### src/rtl/lenet_stage_sequencer.sv
`default_nettype none
// ============================================================================
// Module   : lenet_stage_sequencer
// Purpose  : Admits host frames into the LeNet stage chain, accepts results
//            from the last stage, throttles in-flight frames, runs a watchdog.
// Revision : 1.0 - initial release
// ============================================================================
module lenet_stage_sequencer #(
   parameter int MAX_INFLIGHT = 4,
   parameter int TIMEOUT      = 4096,
   parameter int CNT_W        = 16
) (
   input  logic             clk,
   input  logic             reset,
   input  logic             frame_valid,
   output logic             frame_ready,
   output logic             stage_enable,
   input  logic             stage0_reply,
   input  logic             last_finished,
   output logic             last_reply,
   output logic             result_valid,
   input  logic             result_ready,
   input  logic             clear_error,
   output logic             busy,
   output logic [3:0]       inflight,
   output logic [CNT_W-1:0] frame_count,
   output logic             error_timeout
);

   typedef enum logic [1:0] {
      IDLE   = 2'd0,
      LAUNCH = 2'd1,
      ERROR  = 2'd2
   } state_t;

   localparam int              WD_W    = (TIMEOUT > 2) ? $clog2(TIMEOUT) : 1;
   localparam logic [4:0]      MAX_N   = 5'(MAX_INFLIGHT);
   localparam logic [WD_W-1:0] WD_LAST = WD_W'(TIMEOUT - 1);

   state_t          state;
   logic [WD_W-1:0] watchdog;
   logic            admit;
   logic            accept;
   logic            sink_stall;
   logic            wd_clear;
   logic            wd_expire;
   logic [4:0]      inflight_ext;

   assign inflight_ext = {1'b0, inflight};

   assign result_valid = last_finished && (state != ERROR);
   assign last_reply   = result_valid && result_ready;
   assign accept       = last_reply;
   assign admit        = (state == LAUNCH) && stage0_reply;
   assign frame_ready  = admit;
   assign busy         = (inflight != 4'd0) || (state != IDLE);

   // A sink holding off a valid result is not a pipeline stall.
   assign sink_stall = result_valid && !result_ready;
   assign wd_clear   = admit || accept || ((inflight == 4'd0) && (state != LAUNCH));
   // Expiry implies no admit/accept this cycle, so nothing is lost on entry.
   assign wd_expire  = (state != ERROR) && !wd_clear && !sink_stall && (watchdog == WD_LAST);

   always_ff @(posedge clk) begin
      if (reset) begin
         state         <= IDLE;
         stage_enable  <= 1'b0;
         error_timeout <= 1'b0;
         inflight      <= 4'd0;
         frame_count   <= '0;
         watchdog      <= '0;
      end else if (state == ERROR) begin
         if (clear_error) begin
            state         <= IDLE;
            error_timeout <= 1'b0;
            inflight      <= 4'd0;
            watchdog      <= '0;
         end
      end else if (wd_expire) begin
         state         <= ERROR;
         stage_enable  <= 1'b0;
         error_timeout <= 1'b1;
      end else begin
         if (wd_clear)
            watchdog <= '0;
         else if (!sink_stall)
            watchdog <= watchdog + WD_W'(1);

         if (accept)
            frame_count <= frame_count + CNT_W'(1);

         if (admit && !accept)
            inflight <= inflight + 4'd1;
         else if (accept && !admit && (inflight != 4'd0))
            inflight <= inflight - 4'd1;

         if (state == IDLE) begin
            if (frame_valid && (inflight_ext < MAX_N)) begin
               state        <= LAUNCH;
               stage_enable <= 1'b1;
            end
         end else if (stage0_reply) begin
            // Stay launching only if another frame waits and room remains after this one.
            if (!(frame_valid && ((inflight_ext + 5'd1) < MAX_N))) begin
               state        <= IDLE;
               stage_enable <= 1'b0;
            end
         end
      end
   end

endmodule
`default_nettype wire
### config.mk
export PLATFORM = asap7
export DESIGN_NAME = lenet_stage_sequencer
export DESIGN_NICKNAME = d
export VERILOG_FILES = /design/src/rtl/lenet_stage_sequencer.sv
export SDC_FILE = /design/constraint.sdc
export NUM_CORES = 1
export LEC_CHECK = 0
export BUFFER_PORTS_ARGS = -buffer_cell BUFx2_ASAP7_75t_R
export CORE_MARGIN = 1
export CORE_UTILIZATION = 50
export CORNER = TC
export CTS_BUF_LIST = BUFx4_ASAP7_75t_R
export DETAILED_ROUTE_END_ITERATION = 8
export GPL_ROUTABILITY_DRIVEN = 0
export PLACE_DENSITY = 0.73
export SYNTH_ARGS = -nofsm -noshare
export SYNTH_HDL_FRONTEND = slang
export SYNTH_SLANG_ARGS = --single-unit
### constraint.sdc
# times in ps, capacitances in fF
create_clock -name clk -period 750 [get_ports clk]
set_input_delay 112.5 -clock clk [delete_from_list [all_inputs] [get_ports clk]]
set_output_delay 112.5 -clock clk [all_outputs]
set_load 1 [all_outputs]
==> results of run 1 <==
routing by layer:
metal | global-route usage [%] | vias up | wire length (um)
M3 | 12.9 | 90 | 219
M6 | 0 | 0 | 0
M7 | 0 | - | 0
M5 | 1.87 | 0 | 10
M1 | - | 856 | -
M4 | 3.35 | 16 | 47
M2 | 14.1 | 1090 | 185
layout make-up:
cell class                 instances  share of cell area, %
clock buffer                       6                   1.88
clock inverter                     2                  0.403
inverter                          42                   5.68
multi-input combinational        149                   47.9
sequential                        36                   32.2
tap                               54                   4.83
timing repair buffer              32                   7.16
sequential cells by signal (all words and copies together), names as in the netlist:
register / cells
inflight: 4
watchdog: 12
stage_enable: 1
error_timeout: 1
state: 2
frame_count: 16
logic make-up (layout without fill, tap and decap cells):
logic type / Yosys count / in the layout / synth area share, %
AOI/OAI and AO/OA: 52 / 52 / 21.1
xor gates and xnor gates: 8 / 8 / 4.57
adders and majority gates: 1 / 1 / 0.719
buffers and inverters: 48 / 82 / 8.11
DFF: 36 / 36 / 37.0
and+or+nand+nor: 88 / 88 / 28.5
worst max-delay path by stage:
stage / startpoint / endpoint / slack [ps] / cells after the start
finish: state[0]$_SDFFE_PP0P_ / last_reply / 379 / 3
global placement: stage0_reply / watchdog[0]$_SDFFE_PP0P_ / 383 / 7
floorplan: stage0_reply / inflight[2]$_SDFFE_PP0P_ / 410 / 9
detailed placement: stage0_reply / watchdog[0]$_SDFFE_PP0P_ / 380 / 7
global route: state[0]$_SDFFE_PP0P_ / last_reply / 369 / 3
CTS: state[0]$_SDFFE_PP0P_ / last_reply / 378 / 3
cells in the mapped netlist (all sizes together):
library cell | instances | area share, %
INV | 42 | 6.5
DFFHQN | 36 | 37
AND3 | 18 | 5.5
OAI21 | 14 | 5.7
OR3 | 14 | 4.3
NAND2 | 12 | 3.7
NOR2 | 12 | 3.7
OA211 | 11 | 4.5
OA21 | 11 | 4.0
AND2 | 10 | 3.3
OR4 | 8 | 2.9
XNOR2 | 8 | 4.6
AO21 | 6 | 1.9
BUF | 6 | 1.6
AOI21 | 5 | 2.1
OR2 | 5 | 1.5
AND4 | 3 | 1.1
AND5 | 3 | 1.2
OR5 | 3 | 1.2
AO221 | 2 | 1.0
AO211 | 1 | 0.82
AO32 | 1 | 0.41
AOI221 | 1 | 0.72
FA | 1 | 0.72
worst max-delay path, cell delays in order, from the launching register on:
cell and delay (ps):
DFFHQNx1 96, AO211x2 58, INVx1 21, BUFx2 26
metrics by stage:
stage / hold WS (ps) / utilization, % / area, um^2 / total power (W) / cells
6_report: 60.4 / 59.6 / 32.6 / 0.000122 / 321
5_1_grt: 61.7 / 59.6 / 32.6 / 0.000126 / 321
4_1_cts: 60.9 / 59.6 / 32.6 / 0.000123 / 321
3_5_place_dp: 61.0 / 58.2 / 31.9 / 0.0000902 / 313
3_3_place_gp: 60.6 / 58.2 / 31.9 / 0.0000902 / 313
2_1_floorplan: 57.6 / - / 28.4 / 0.0000858 / 233
power by group through the flow:
| stage | Sequential [W] | Combinational [W] | Clock, W |
|---|---|---|---|
| 4_1_cts | 0.0000626 | 0.0000253 | 0.0000349 |
| 3_5_place_dp | 0.0000650 | 0.0000252 | 0 |
| 3_3_place_gp | 0.0000650 | 0.0000251 | 0 |
| 2_1_floorplan | 0.0000641 | 0.0000217 | 0 |
| 6_report | 0.0000626 | 0.0000252 | 0.0000345 |
| 5_1_grt | 0.0000628 | 0.0000265 | 0.0000368 |
==> flow_summary_export.csv, run 1 <==
group,metric,value,unit
status,run_status,"complete, no violations",
worst_hold_path,worst_hold_path.num_cells,1,
worst_setup_path,capture_instance_of_the_worst_register_to_register_path,"watchdog[0]$_SDFFE_PP0P_",
clock_network,clk_pin_slew_worst_paths,22,ps
worst_setup_path,critical_path.max_fanout,13,
synth,synth.avg_cell_area,0.122,um^2
route,finalWirelength,462,um
clock_network,cts_root_buf,"BUFx4",
die,die_footprint,90.9,um^2
die,io_pins,33,
layout,layout_commonest_cell,"INVx1",
place,post-place-ws,380,ps
worst_setup_path,crit_type,"reg -> out",
worst_hold_path,hp-start,"frame_count[12]$_SDFFE_PP0P_",
layout,register_area,10.5,um^2
layout,multiInputGateArea,15.6,um^2
layout,syn2layout_area_growth,14.8,%
pwr,irDropWorstVdd,0.840,mV
pwr,power_per_cell_area,3750,mW/mm^2
worst_setup_path,worst_setup_path_start_kind,"flip-flop",
pwr,seq_power_share,51.2,%
route,number_of_nets_still_failing_antenna_checks_after_routing,0,
worst_hold_path,whs_endpoint,"frame_count[12]$_SDFFE_PP0P_",
synth,synthesis.yosys.warnings,1,
route,avgRoutedWirePerCell,1.44,um
worst_setup_path,rr_startpoint,"watchdog[1]$_SDFFE_PP0P_",
global_route,grt_start_max_net_pins,26,
clock_network,tritoncts,"done",
route,routed_vias_inst,6.39,
synth,syn_nets,241,
worst_setup_path,r2r_slack,404,ps
global_route,grt_first_pass_wirelength,780,um
clock_network,postCtsHoldBufs,0,
die,core.rowCount,27,
pwr,switching_power,0.0000360,W
layout,final_cell_mix,"41 x INVx1, 36 x DFFHQNx1, 32 x BUFx2",
sta,hold_viol_final,0,
route,drt_iter0_drc,53,
route,drc_errors,0,
die,chipWidth,9.54,um
layout,layout_nets,274,
die,core_area,54.7,um^2
clock_network,clkSinkCount,36,
clock_network,post_cts_resize_count,0,
worst_setup_path,worst_path_arrival_time,259,ps
synth,synth_sequential_area_ratio,37.0,%
sta,timing.slew.headroom,47.6,%
pwr,power.static_leakage,30.4,nW
pwr,combPwrFrac,20.6,%
clock_network,post-cts-setup-buffers,0,
synth,postSynthRegisterBits,36,
sta,report.final.setup_viol,0,
worst_setup_path,endpoint_kind,"output port",
sta,timing_max_transition_violations_final,0,
route,firstDrtPassIters,3,
sta,timing.fmax,2.69,GHz
synth,synthesized_area,28.4,um^2
synth,synthesis.instances,233,
place,numPortBuffers,32,
global_route,grt_util_all_layers,6.60,%
place,post-dp-hpwl,352,um
die,initial_cell_density_of_the_core,51.9,%
clock_network,htree_levels,2,
clock_network,clk_latency,55,ps
worst_setup_path,worstPathRequired,638,ps
clock_network,cts_made_buffers,5,
sta,timing.final.crit_period,371,ps
sta,grt_setup_unrepaired,"false",
pwr,internal_power,0.0000862,W
sta,finalCritPeriodShare,49.5,%
sta,fin_setup_tns,0,ps
layout,fill_cells,312,
worst_setup_path,worst_r2r_path_depth,6,
synth,yosys.cell_types.count,29,
pwr,pwr-share-clk,28.2,%
global_route,grt_overflow,0,
die,die_height,9.54,um
global_route,grt_pass1_vias,1870,
run,timing.max_cap.violations,0,
worst_hold_path,min-delay-path-class,"reg -> reg",
sta,worst_clock_skew,3.35,ps
route,routed_via_count,2052,
clock_network,clk_path_buf_depth,2,
sta,worst-slew-pin-transition,168,ps
layout,post_route_cells_drive_above_1_share,32.6,%
layout,n_antenna_cell,0,
sta,worst_slack,379,ps
pwr,net_sw_share,29.5,%
No activity file was read; power rests on OpenSTA's default activity.
==> run 2, diff against run 1 <==
--- a/config.mk
+++ b/config.mk
@@ -5,6 +5,7 @@
 export SDC_FILE = /design/constraint.sdc
 export NUM_CORES = 1
 export LEC_CHECK = 0
+export ABC_AREA = 1
 export BUFFER_PORTS_ARGS = -buffer_cell BUFx2_ASAP7_75t_R
 export CORE_MARGIN = 1
 export CORE_UTILIZATION = 50
@@ -12,7 +13,7 @@
 export CTS_BUF_LIST = BUFx4_ASAP7_75t_R
 export DETAILED_ROUTE_END_ITERATION = 8
 export GPL_ROUTABILITY_DRIVEN = 0
-export PLACE_DENSITY = 0.73
+export PLACE_DENSITY = 0.72
 export SYNTH_ARGS = -nofsm -noshare
 export SYNTH_HDL_FRONTEND = slang
 export SYNTH_SLANG_ARGS = --single-unit
==> constraint.sdc (replaced) <==
# times in ps, capacitances in fF
create_clock -name clk -period 370 [get_ports clk]
set_input_delay 55.5 -clock clk [delete_from_list [all_inputs] [get_ports clk]]
set_output_delay 55.5 -clock clk [all_outputs]
set_load 1 [all_outputs]
==> run 2 against run 1 <==
Effect of this change:
- via count rose by 13%
- core utilization down 1.6 points
- clock power increased by 98%
- synthesized cell count grew 24%
- clock-buffer cell count decreased by 1
- routed wire length rose by 14%
- combinational power rose to 8.3 times the previous value
- final cell count grew 19%
- clock skew is 0.16 ps lower
- highest routed layer unchanged
==> flow_summary_export.csv, run 2 <==
group,metric,value,unit
die,die_height,10.3,um
die,chipWidth,10.3,um
worst_hold_path,min-delay-path-class,"in -> reg",
synth,post_synthesis_simple_gate_area_fraction,37.8,%
clock_network,postCtsHoldBufs,0,
worst_setup_path,worstPathRequired,413,ps
synth,yosys_most_used_dff,"DFFHQNx1",
pwr,power,0.000437,W
synth,synthesis.instances,288,
layout,multiInputGateArea,21.1,um^2
clock_network,cts_root_buf,"BUFx4",
synth,synth_top_area_share,30.3,%
status,run_status,"complete, no violations",
place,post-dp-hpwl,427,um
place,numPortBuffers,32,
clock_network,clkSinkCount,36,
route,routed_via_count,2310,
route,finalWirelength,527,um
layout,layout_commonest_cell,"INVx1",
sta,timing.fmax,2.99,GHz
synth,syn_nets,296,
synth,asyncSetResetFlopFracSynth,0,%
synth,synth.avg_cell_area,0.120,um^2
layout,fill_cells,393,
global_route,grt_util_all_layers,6.43,%
worst_setup_path,r2r_slack,36,ps
route,number_of_nets_still_failing_antenna_checks_after_routing,0,
sta,timing_max_transition_violations_final,0,
worst_hold_path,hp-start,"reset",
clock_network,clk_latency,56,ps
route,firstDrtPassIters,2,
route,drt_iter0_drc,56,
worst_setup_path,rr_startpoint,"state[0]$_SDFFE_PP0P_",
die,core.rowCount,30,
pwr,power.static_leakage,32.4,nW
worst_setup_path,setup.worst_path.start,"state[0]$_SDFFE_PP0P_",
synth,yosys.cell_types.count,29,
synth,synth_area_leader_cell,"DFFHQNx1",
sta,grt_setup_unrepaired,"false",
clock_network,clk_pin_slew_worst_paths,24,ps
pwr,power_per_cell_area,11300,mW/mm^2
layout,reg_with_most_ffs,"frame_count",
layout,layout_nets,330,
clock_network,cts_made_buffers,5,
synth,postSynthRegisterBits,36,
die,die_footprint,106,um^2
worst_setup_path,critical_path.max_fanout,6,
sta,fin_setup_tns,0,ps
sta,worst_clock_skew,3.19,ps
synth,adder_cell_share_of_the_synthesized_area,0.590,%
run,timing.max_cap.violations,0,
global_route,grt_first_pass_wirelength,927,um
synth,synth_compound_gate_area_share,20.7,%
layout,flip_flop_count_of_the_largest_register_all_copies_and_words_added,16,
worst_setup_path,worst_setup_path_start_kind,"flip-flop",
sta,whs,51.2,ps
layout,utilization,58.0,%
sta,finalCritPeriodShare,90.3,%
synth,synth_sequential_area_ratio,30.3,%
worst_setup_path,crit_type,"reg -> reg",
clock_network,tritoncts,"done",
global_route,grt_overflow,0,
sta,hold_viol_final,0,
clock_network,post_cts_resize_count,0,
sta,timing.slew.headroom,58.7,%
synth,synthesized_area,34.6,um^2
die,io_pins,33,
synth,synthesis.yosys.warnings,1,
sta,report.final.setup_viol,0,
global_route,grt_start_max_net_pins,20,
die,initial_cell_density_of_the_core,51.7,%
synth,synthXorXnorAreaFrac,1.85,%
synth,synth_comb_area_leader,"simple AND/OR/NAND/NOR gates",
synth,leading_cell_type_by_number_of_instances_after_synthesis,"INVx1",
route,drc_errors,0,
pwr,irDropWorstVdd,2.74,mV
sta,worst-slew-pin-transition,132,ps
layout,post_route_cells_drive_above_1_share,26.6,%
global_route,grt_pass1_vias,2158,
route,routed_vias_inst,6.03,
clock_network,post-cts-setup-buffers,0,
die,core_area,66.9,um^2
clock_network,htree_levels,2,
clock_network,clk_path_buf_depth,2,
layout,reg_top3,"frame_count (16), watchdog (12), inflight (4)",
layout,final_cell_mix,"42 x INVx1, 39 x NAND2x1, 36 x DFFHQNx1",
synth,netlist_top_cells_count,"42 x INVx1, 39 x NAND2x1, 36 x DFFHQNx1, 29 x NOR2x1, 25 x AOI21x1",
worst_setup_path,worst_path_arrival_time,377,ps
worst_setup_path,endpoint_kind,"flip-flop",
route,avgRoutedWirePerCell,1.38,um
layout,syn2layout_area_growth,12.1,%
synth,netlist_top_cells_area,"DFFHQNx1 30%, NAND2x1 9.9%, AOI21x1 8.4%",
sta,timing.final.crit_period,334,ps
layout,register_area,10.5,um^2
layout,n_antenna_cell,0,
[run 2: where the power goes]
part	total (W)	internal, W	switching (W)
combinational	0.000210	0.0000860	0.000124
clock	0.0000683	0.0000276	0.0000408
sequential	0.000159	0.000138	0.0000205
total	0.000437	0.000252	0.000186
[run 2: cell type report]
| cell class | instances | share of cell area [%] |
|---|---|---|
| multi-input cells | 198 | 54.4 |
| flip-flops and latches | 36 | 27.1 |
| repair buffers | 35 | 6.69 |
| inverters | 46 | 5.45 |
| well taps | 60 | 4.51 |
| clock buffers | 5 | 1.32 |
| clock inverters | 3 | 0.564 |
[run 2: cells by family (layout without fill, tap and decap cells)]
| group | Yosys count | count (layout) |
|---|---|---|
| compound gates | 64 | 64 |
| xor+xnor | 4 | 4 |
| fa+ha+maj | 1 | 1 |
| buf+inv | 54 | 89 |
| flops | 36 | 36 |
| simple gates | 129 | 129 |
[run 2: worst max-delay path, cell delays in order (launching register included)]
cell and delay (ps):
DFFHQNx1 83, NOR2x2 26, INVx1 15, NAND2x1 15, NAND3x1 37, INVx1 44, NAND2x2 34, NAND2x2 24
NAND2x1 15, AND3x1 26
[run 2: worst paths after layout]
check | endpoint | depth (start not counted)
max | watchdog[1]$_SDFFE_PP0P_ | 9
min | frame_count[15]$_SDFFE_PP0P_ | 3
max reg2reg | watchdog[1]$_SDFFE_PP0P_ | 9
min reg2reg | frame_count[11]$_SDFFE_PP0P_ | 1
[run 2: stage by stage]
step / setup slack, ps / instance area, um^2 / instances
final: 36.0 / 38.8 / 383
after global routing: 26.0 / 38.8 / 383
after CTS: 38.4 / 38.8 / 383
after detailed placement: 36.5 / 38.1 / 375
after global placement: 44.8 / 38.1 / 375
after floorplan: 82.7 / 34.6 / 288
[run 2: metal layers]
metal,wire length (um),vias to the layer above,GRT usage (%)
M5,10,0,1.32
M1,-,988,-
M7,0,-,0
M4,40,20,2.62
M6,0,0,0
M2,230,1223,14.8
M3,244,79,12.4
